<file path="src/rtl/lcd_dieu_khien.sv">
// 20x4 HD44780 character-LCD driver: power-up wait, init sequence, then frame refresh from a row snapshot.
// Optional: define LCD_DIEU_KHIEN_ON_CHANGE_EN to start frames only when the row inputs differ from the snapshot.

module lcd_dieu_khien #(
    parameter int unsigned E_HIGH_CYC     = 25,
    parameter int unsigned CMD_WAIT_CYC   = 2500,
    parameter int unsigned CLEAR_WAIT_CYC = 100000,
    parameter int unsigned POWERUP_CYC    = 1000000
) (
    input  logic         clk,
    input  logic         rst,
    input  logic [159:0] lcd_h0,
    input  logic [159:0] lcd_h1,
    input  logic [159:0] lcd_h2,
    input  logic [159:0] lcd_h3,
    output logic         lcd_rs,
    output logic         lcd_rw,
    output logic         lcd_e,
    output logic [7:0]   lcd_db,
    output logic         init_done,
    output logic         frame_done
);

    localparam int unsigned MAX_EC  = (E_HIGH_CYC > CMD_WAIT_CYC) ? E_HIGH_CYC : CMD_WAIT_CYC;
    localparam int unsigned MAX_PC  = (CLEAR_WAIT_CYC > POWERUP_CYC) ? CLEAR_WAIT_CYC : POWERUP_CYC;
    localparam int unsigned MAX_CYC = (MAX_EC > MAX_PC) ? MAX_EC : MAX_PC;
    localparam int unsigned CNT_W   = $clog2(MAX_CYC + 1);
    localparam int unsigned ROW_W   = 160;

    typedef enum logic [2:0] {
        ST_PWR_WAIT,
        ST_INIT,
        ST_SNAP,
        ST_ROW_ADDR,
        ST_ROW_DATA
    } state_e;

    typedef enum logic [1:0] {
        PH_SETUP,
        PH_STROBE,
        PH_HOLD
    } phase_e;

    state_e                    state_q;
    phase_e                    phase_q;
    logic [CNT_W-1:0]          cnt_q;
    logic [1:0]                init_idx_q;
    logic [1:0]                row_q;
    logic [4:0]                col_q;
    logic [3:0][ROW_W-1:0]     snap_q;
    logic                      lcd_e_q;
    logic                      lcd_rs_q;
    logic [7:0]                lcd_db_q;
    logic                      init_done_q;
    logic                      frame_done_q;
`ifdef LCD_DIEU_KHIEN_ON_CHANGE_EN
    logic                      first_q;
`endif

    logic                      pwr_last_c;
    logic                      strobe_last_c;
    logic                      hold_last_c;
    logic                      start_frame_c;
    logic [3:0][ROW_W-1:0]     rows_c;

    function automatic logic [7:0] init_cmd(input logic [1:0] idx);
        case (idx)
            2'd0:    return 8'h38;
            2'd1:    return 8'h0C;
            2'd2:    return 8'h06;
            default: return 8'h01;
        endcase
    endfunction

    // Set-DDRAM-address command for the first cell of each panel row.
    function automatic logic [7:0] row_cmd(input logic [1:0] row);
        case (row)
            2'd0:    return 8'h80;
            2'd1:    return 8'hC0;
            2'd2:    return 8'h94;
            default: return 8'hD4;
        endcase
    endfunction

    function automatic logic [7:0] char_at(input logic [3:0][ROW_W-1:0] s,
                                           input logic [1:0] row,
                                           input logic [4:0] col);
        return s[row][159 - 8*int'(col) -: 8];
    endfunction

    assign rows_c        = {lcd_h3, lcd_h2, lcd_h1, lcd_h0};
    assign pwr_last_c    = (cnt_q == CNT_W'(POWERUP_CYC - 1));
    assign strobe_last_c = (cnt_q == CNT_W'(E_HIGH_CYC - 1));
    // The clear command needs the long wait; everything else uses the normal command wait.
    assign hold_last_c   = (state_q == ST_INIT && init_idx_q == 2'd3)
                         ? (cnt_q == CNT_W'(CLEAR_WAIT_CYC - 1))
                         : (cnt_q == CNT_W'(CMD_WAIT_CYC - 1));
`ifdef LCD_DIEU_KHIEN_ON_CHANGE_EN
    assign start_frame_c = first_q || (rows_c != snap_q);
`else
    assign start_frame_c = 1'b1;
`endif

    always_ff @(posedge clk or posedge rst) begin
        if (rst) begin
            state_q      <= ST_PWR_WAIT;
            phase_q      <= PH_SETUP;
            cnt_q        <= '0;
            init_idx_q   <= '0;
            row_q        <= '0;
            col_q        <= '0;
            snap_q       <= '0;
            lcd_e_q      <= 1'b0;
            lcd_rs_q     <= 1'b0;
            lcd_db_q     <= '0;
            init_done_q  <= 1'b0;
            frame_done_q <= 1'b0;
`ifdef LCD_DIEU_KHIEN_ON_CHANGE_EN
            first_q      <= 1'b1;
`endif
        end else begin
            frame_done_q <= 1'b0;
            case (state_q)
                ST_PWR_WAIT: begin
                    if (pwr_last_c) begin
                        cnt_q      <= '0;
                        state_q    <= ST_INIT;
                        phase_q    <= PH_SETUP;
                        init_idx_q <= 2'd0;
                        lcd_rs_q   <= 1'b0;
                        lcd_db_q   <= init_cmd(2'd0);
                    end else begin
                        cnt_q <= cnt_q + CNT_W'(1);
                    end
                end

                ST_SNAP: begin
                    if (start_frame_c) begin
                        snap_q   <= rows_c;
                        state_q  <= ST_ROW_ADDR;
                        phase_q  <= PH_SETUP;
                        row_q    <= 2'd0;
                        cnt_q    <= '0;
                        lcd_rs_q <= 1'b0;
                        lcd_db_q <= row_cmd(2'd0);
`ifdef LCD_DIEU_KHIEN_ON_CHANGE_EN
                        first_q  <= 1'b0;
`endif
                    end
                end

                ST_INIT, ST_ROW_ADDR, ST_ROW_DATA: begin
                    case (phase_q)
                        PH_SETUP: begin
                            phase_q <= PH_STROBE;
                            cnt_q   <= '0;
                            lcd_e_q <= 1'b1;
                        end

                        PH_STROBE: begin
                            if (strobe_last_c) begin
                                phase_q <= PH_HOLD;
                                cnt_q   <= '0;
                                lcd_e_q <= 1'b0;
                            end else begin
                                cnt_q <= cnt_q + CNT_W'(1);
                            end
                        end

                        PH_HOLD: begin
                            if (!hold_last_c) begin
                                cnt_q <= cnt_q + CNT_W'(1);
                            end else begin
                                // Write finished: pick the next write or hand over to SNAP.
                                cnt_q   <= '0;
                                phase_q <= PH_SETUP;
                                if (state_q == ST_INIT) begin
                                    if (init_idx_q == 2'd3) begin
                                        init_done_q <= 1'b1;
                                        state_q     <= ST_SNAP;
                                    end else begin
                                        init_idx_q <= init_idx_q + 2'd1;
                                        lcd_db_q   <= init_cmd(init_idx_q + 2'd1);
                                    end
                                end else if (state_q == ST_ROW_ADDR) begin
                                    state_q  <= ST_ROW_DATA;
                                    col_q    <= 5'd0;
                                    lcd_rs_q <= 1'b1;
                                    lcd_db_q <= char_at(snap_q, row_q, 5'd0);
                                end else if (col_q != 5'd19) begin
                                    col_q    <= col_q + 5'd1;
                                    lcd_db_q <= char_at(snap_q, row_q, col_q + 5'd1);
                                end else if (row_q != 2'd3) begin
                                    state_q  <= ST_ROW_ADDR;
                                    row_q    <= row_q + 2'd1;
                                    lcd_rs_q <= 1'b0;
                                    lcd_db_q <= row_cmd(row_q + 2'd1);
                                end else begin
                                    frame_done_q <= 1'b1;
                                    state_q      <= ST_SNAP;
                                end
                            end
                        end

                        default: begin
                            phase_q <= PH_SETUP;
                            lcd_e_q <= 1'b0;
                        end
                    endcase
                end

                default: begin
                    state_q <= ST_PWR_WAIT;
                    phase_q <= PH_SETUP;
                    cnt_q   <= '0;
                    lcd_e_q <= 1'b0;
                end
            endcase
        end
    end

    assign lcd_e      = lcd_e_q;
    assign lcd_rs     = lcd_rs_q;
    assign lcd_rw     = 1'b0;
    assign lcd_db     = lcd_db_q;
    assign init_done  = init_done_q;
    assign frame_done = frame_done_q;

endmodule

</file>
<file path="config.mk">
export PLATFORM = asap7
export DESIGN_NAME = lcd_dieu_khien
export DESIGN_NICKNAME = d
export VERILOG_FILES = /design/src/rtl/lcd_dieu_khien.sv
export SDC_FILE = /design/constraint.sdc
export NUM_CORES = 2
export LEC_CHECK = 0
export ABC_CLOCK_PERIOD_IN_PS = 6240
export BUFFER_PORTS_ARGS = -buffer_cell BUFx3_ASAP7_75t_R
export CORE_MARGIN = 2.5
export CORE_UTILIZATION = 50
export CORNER = WC
export CTS_CLUSTER_DIAMETER = 10
export DETAILED_ROUTE_END_ITERATION = 6
export GPL_ROUTABILITY_DRIVEN = 0
export PLACE_DENSITY_LB_ADDON = 0.05
export SLEW_MARGIN = 15
export SYNTH_ARGS = -nofsm -noshare
export SYNTH_HDL_FRONTEND = slang
export SYNTH_SLANG_ARGS = --single-unit
export TNS_END_PERCENT = 5
</file>
<file path="constraint.sdc">
# times in ps, capacitances in fF
create_clock -name clk -period 6240 [get_ports clk]
set_input_delay 1872 -clock clk [delete_from_list [all_inputs] [get_ports clk]]
set_output_delay 1872 -clock clk [all_outputs]
set_load 3 [all_outputs]
</file>
After elaboration in Yosys (flattened, before gate mapping)
Cells that the tools add are included.
{"block": "totals", "out_inout_bits": 13, "in_bits": 642, "reg_bits": 686, "elab_cells": 145}
{"block": "classes", "shifts": 1, "mux": 65, "reduce_logical": 20, "n_addsub": 5, "eq_ne": 36, "bitwise": 2, "n_lt_le_gt_ge": 1}
{"cell": "160-bit binary-select mux with 2-bit select", "n": 1}
{"cell": "167-bit by 9-bit indexed part select with 8-bit output", "n": 1}
{"cell": "160-bit two-way mux", "n": 1}
{"cell": "8-bit two-way mux", "n": 8}
{"cell": "20-bit two-way mux", "n": 3}
{"cell": "20-bit case mux with 3 select lines", "n": 1}
{"cell": "20-bit case mux with 2 select lines", "n": 1}
{"cell": "2-bit two-way mux", "n": 13}
{"cell": "8-bit case mux with 3 select lines", "n": 1}
{"cell": "2-bit != test (second input constant)", "n": 11}
{"cell": "3-bit two-way mux", "n": 7}
{"cell": "7-bit case mux with 3 select lines", "n": 1}
{"cell": "20-bit by 1-bit adder with 20-bit output (second input constant)", "n": 1}
{"cell": "20-bit by 12-bit equality test with 1-bit output (second input constant)", "n": 1}
{"cell": "20-bit by 17-bit equality test with 1-bit output (second input constant)", "n": 1}
{"cell": "20-bit equality test (second input constant)", "n": 1}
{"cell": "20-bit by 5-bit equality test with 1-bit output (second input constant)", "n": 1}
{"cell": "3-bit != test (second input constant)", "n": 6}
{"cell": "6-bit case mux with 3 select lines", "n": 1}
{"cell": "1-bit two-way mux", "n": 17}
{"cell": "5-bit AND reduction", "n": 3}
{"cell": "7-bit AND reduction", "n": 2}
{"cell": "2-bit case mux with 2 select lines", "n": 3}
{"cell": "6-bit AND reduction", "n": 2}
{"cell": "26 further kinds", "n": 42}

Longest topological paths before layout
{"block": "logic_depth", "ltp_word": 10, "mapped_depth": 12, "depth_no_buf": 8}

Least setup slack after synthesis
OpenSTA, ideal clock, no wires.
{"block": "synth_path", "path_type": "register to output", "startpoint": "register lcd_rs_q (netlist: lcd_rs)", "endpoint": "output port lcd_rs", "n_path_buf": 0, "arrival_ps": 132.6, "stages_incl_launch_ff": 2, "path_slack_ps": 4235.4, "required_time_ps": 4368.0, "path_cell_list": "DFFASRHQNx1 INVx1"}
{"item": "start: declaration", "line": "52", "source": "logic lcd_rs_q;"}
{"item": "start signal: assignment", "line": "114", "source": "lcd_rs_q <= 1'b0;"}
{"item": "start signal: assignment", "line": "130", "source": "lcd_rs_q <= 1'b0;"}
{"item": "start signal: assignment", "line": "144", "source": "lcd_rs_q <= 1'b0;"}
{"item": "end: declaration", "line": "16", "source": "output logic lcd_rs,"}
No word-level cell between the ends.

==> flow_summary.toml <==
[outcome]
status = "complete, no violations"

[power_and_ir_drop]
p_per_area_nw_per_um2 = 248.7
vdd_drop_max_mv = 0.2513
p_leak_nw = 7937
fin_total_pwr_uw = 156.6

[logic_synthesis]
ys_warn_count = 1
ys_async_sr_fraction_pct = 100.0
synth_area_um2 = 529.6
syn_avg_cell_area_um2 = 0.1443
ys_seq_elements = 686
synth.distinct_cells = 37
seq_area_frac_synth_pct = 49.11
synth_flop_cell = "DFFASRHQNx1"
postSynthCellCount = 3670

[placement]
dp_hpwl_mm = 12.96
portBuffers = 653

[clocking]
cts_hold_buf = 0
path_clk_slew_ps = 24
root_buffer = "BUFx8"
cts_resized = 0
clk_path_buf_depth = 3
cts_tree = "done"
post-cts-setup-buffers = 0
cts_buffers = 43
htreeDepth = 2
clk_latency_ps = 144
cts_sinks = 686

[floorplanning]
pin_count = 655
rows = 119
core_um2 = 1043
dieWidth_um = 37.54
fp.dieH_um = 37.54
die_area_um2 = 1410
initial_utilization_pct = 50.79

[setup_path]
crit_arrival_ps = 2564
crit_path_end_kind = "async pin"
cp_data_required_time_ps = 6403
crit_top_cell = "BUFx5"
crit_path_max_fanout = 76
crit_buf_inv = 6
critPathSlowestCell = "BUFx5"
crit_family = "buffers and inverters"
crit_chain = "BUFx3, INVx4, BUFx5, BUFx5, BUFx5, BUFx6f"
crit_path_start_kind = "input pin"
max_stage_delay_ps = 141
critPathKind = "in2async"

[layout]
drive_above_1_share_pct = 38.23
areaGrowthSynthToFinish_pct = 18.87
diodes = 0
fin_nets = 5457

[drt]
drc = 0
drtIter0Drc = 1310
num_vias = 41140
drt_pass1_iterations = 4
wl_per_cell_um = 3.421
ant_nets = 0
wl_mm = 17.61
via_per_inst = 7.992

[worst_hold_path]
hold_path_class = "reg2reg"

[grt]
first_global_vias = 34790
gr-total-overflow = 0
track_usage_pct = 14.33
grt_first_pass_wirelength_mm = 24.07
grt_max_degree = 101

[timing]
setup_viol = 0
tightest_slew_ps = 300.9
relSlewSlack_pct = 5.983
min_period_over_period_pct = 38.48
slew_violations = 0
rsz0062_at_grt = "no"
maxClockFrequency_ghz = 0.4164
fin_skew_ps = 15.35
setup_tns_ps = 0
finalHoldViolCount = 0
fin_crit_ps = 2401

[job]
drv_cap = 0
==> cell type report <==
cell class / instances / area [um^2]
inverter: 267 / 11.84
multi-input combinational: 2414 / 235.7
tie: 687 / 30.05
clock inverter: 18 / 1.881
clock buffer: 61 / 16.01
sequential: 686 / 260.0
fill: 5887 / 413.2
timing repair buffer: 716 / 65.26
tap: 298 / 8.690
==> synth_stat cells (all sizes together), types with 12 or more instances <==
| cell type | instances | area share [%] |
|---|---|---|
| AND3 | 49 | 0.81 |
| OA211 | 210 | 4.6 |
| OR2 | 50 | 0.83 |
| OR3 | 300 | 5.0 |
| BUF | 301 | 4.2 |
| AOI22 | 12 | 0.33 |
| NOR2 | 42 | 0.70 |
| OAI21 | 49 | 1.1 |
| INV | 267 | 2.2 |
| AND4 | 14 | 0.27 |
| AND2 | 89 | 1.5 |
| AO221 | 38 | 1.0 |
| NAND2 | 642 | 11 |
| OA21 | 683 | 13 |
| DFFASRHQN | 686 | 49 |
| OR4 | 17 | 0.33 |
| AO21 | 148 | 2.4 |
| AO32 | 16 | 0.35 |
==> flip-flops by register name, indices dropped and copies added (netlist names) <==
name,cells
cnt_q,20
col_q,5
frame_done,1
init_done,1
init_idx_q,2
lcd_db,8
lcd_e,1
lcd_rs,1
phase_q,2
row_q,2
snap_q,640
state_q,3
==> per-layer routing <==
layer / wire length [um] / vias up / track usage [%]
M7: 3 / - / 0
M3: 7256 / 3419 / 24.49
M5: 1482 / 6 / 7.168
M4: 3046 / 571 / 8.351
M1: - / 14080 / -
M2: 5817 / 23060 / 31.77
M6: 1 / 4 / 0
==> layout by cell type, fill, tap and decap left out, drive strengths merged, types with 42 or more instances in the layout <==
cell type and count:
DFFASRHQN 686, BUF 777, OA21 683, INV 284, AND2 89, NOR2 42
OAI21 49, OA211 210, NAND2 642, TIEHI 686, AO21 148, AND3 49
OR2 50, OR3 300
==> final timing paths <==
| kind | startpoint | endpoint | depth (start not counted) | slack (ps) |
|---|---|---|---|---|
| max | rst | snap_q[32] | 6 | 3839 |
| max reg2reg | state_q[0] | snap_q[427] | 7 | 5131 |
| max in group clk | lcd_db[7] | lcd_db[7] | 2 | 4049 |
| min in group asynchronous | rst | snap_q[550] | 2 | 1758 |
| min reg2reg | lcd_db[7] | lcd_db[7] | 1 | 87 |
| min | lcd_db[7] | lcd_db[7] | 1 | 87 |
==> report_power, final <==
part | total (mW) | leakage (nW) | switching [mW] | internal (mW)
registers | 0.0561 | 1230 | 0 | 0.0549
logic | 0.0186 | 6340 | 0.00617 | 0.00609
clock network | 0.0818 | 370 | 0.0383 | 0.0432
total | 0.157 | 7940 | 0.0445 | 0.104
==> through the flow <==
stage | setup slack [ps] | hold WS, ps | utilization (%) | area, um^2 | cells
2_1_floorplan | 987.0 | 80.28 | - | 559.5 | 4355
4_1_cts | 3860 | 85.96 | 60.16 | 627.4 | 5141
3_5_place_dp | 3711 | 86.18 | 58.45 | 609.5 | 5062
6_report | 3839 | 86.88 | 60.37 | 629.5 | 5147
5_1_grt | 3810 | 88.63 | 60.37 | 629.5 | 5147
3_3_place_gp | 3711 | 84.79 | 58.45 | 609.5 | 5062
==> logic make-up after synthesis <==
logic type | after synthesis | share of synthesized area, %
and+or+nand+nor | 1216 | 20.27
AOI/OAI and AO/OA | 1187 | 23.90
DFF | 686 | 49.11
buffers and inverters | 568 | 6.371
xor gates and xnor gates | 11 | 0.3331
other | 2 | 0.01652
(Power assumes the default switching activity.)
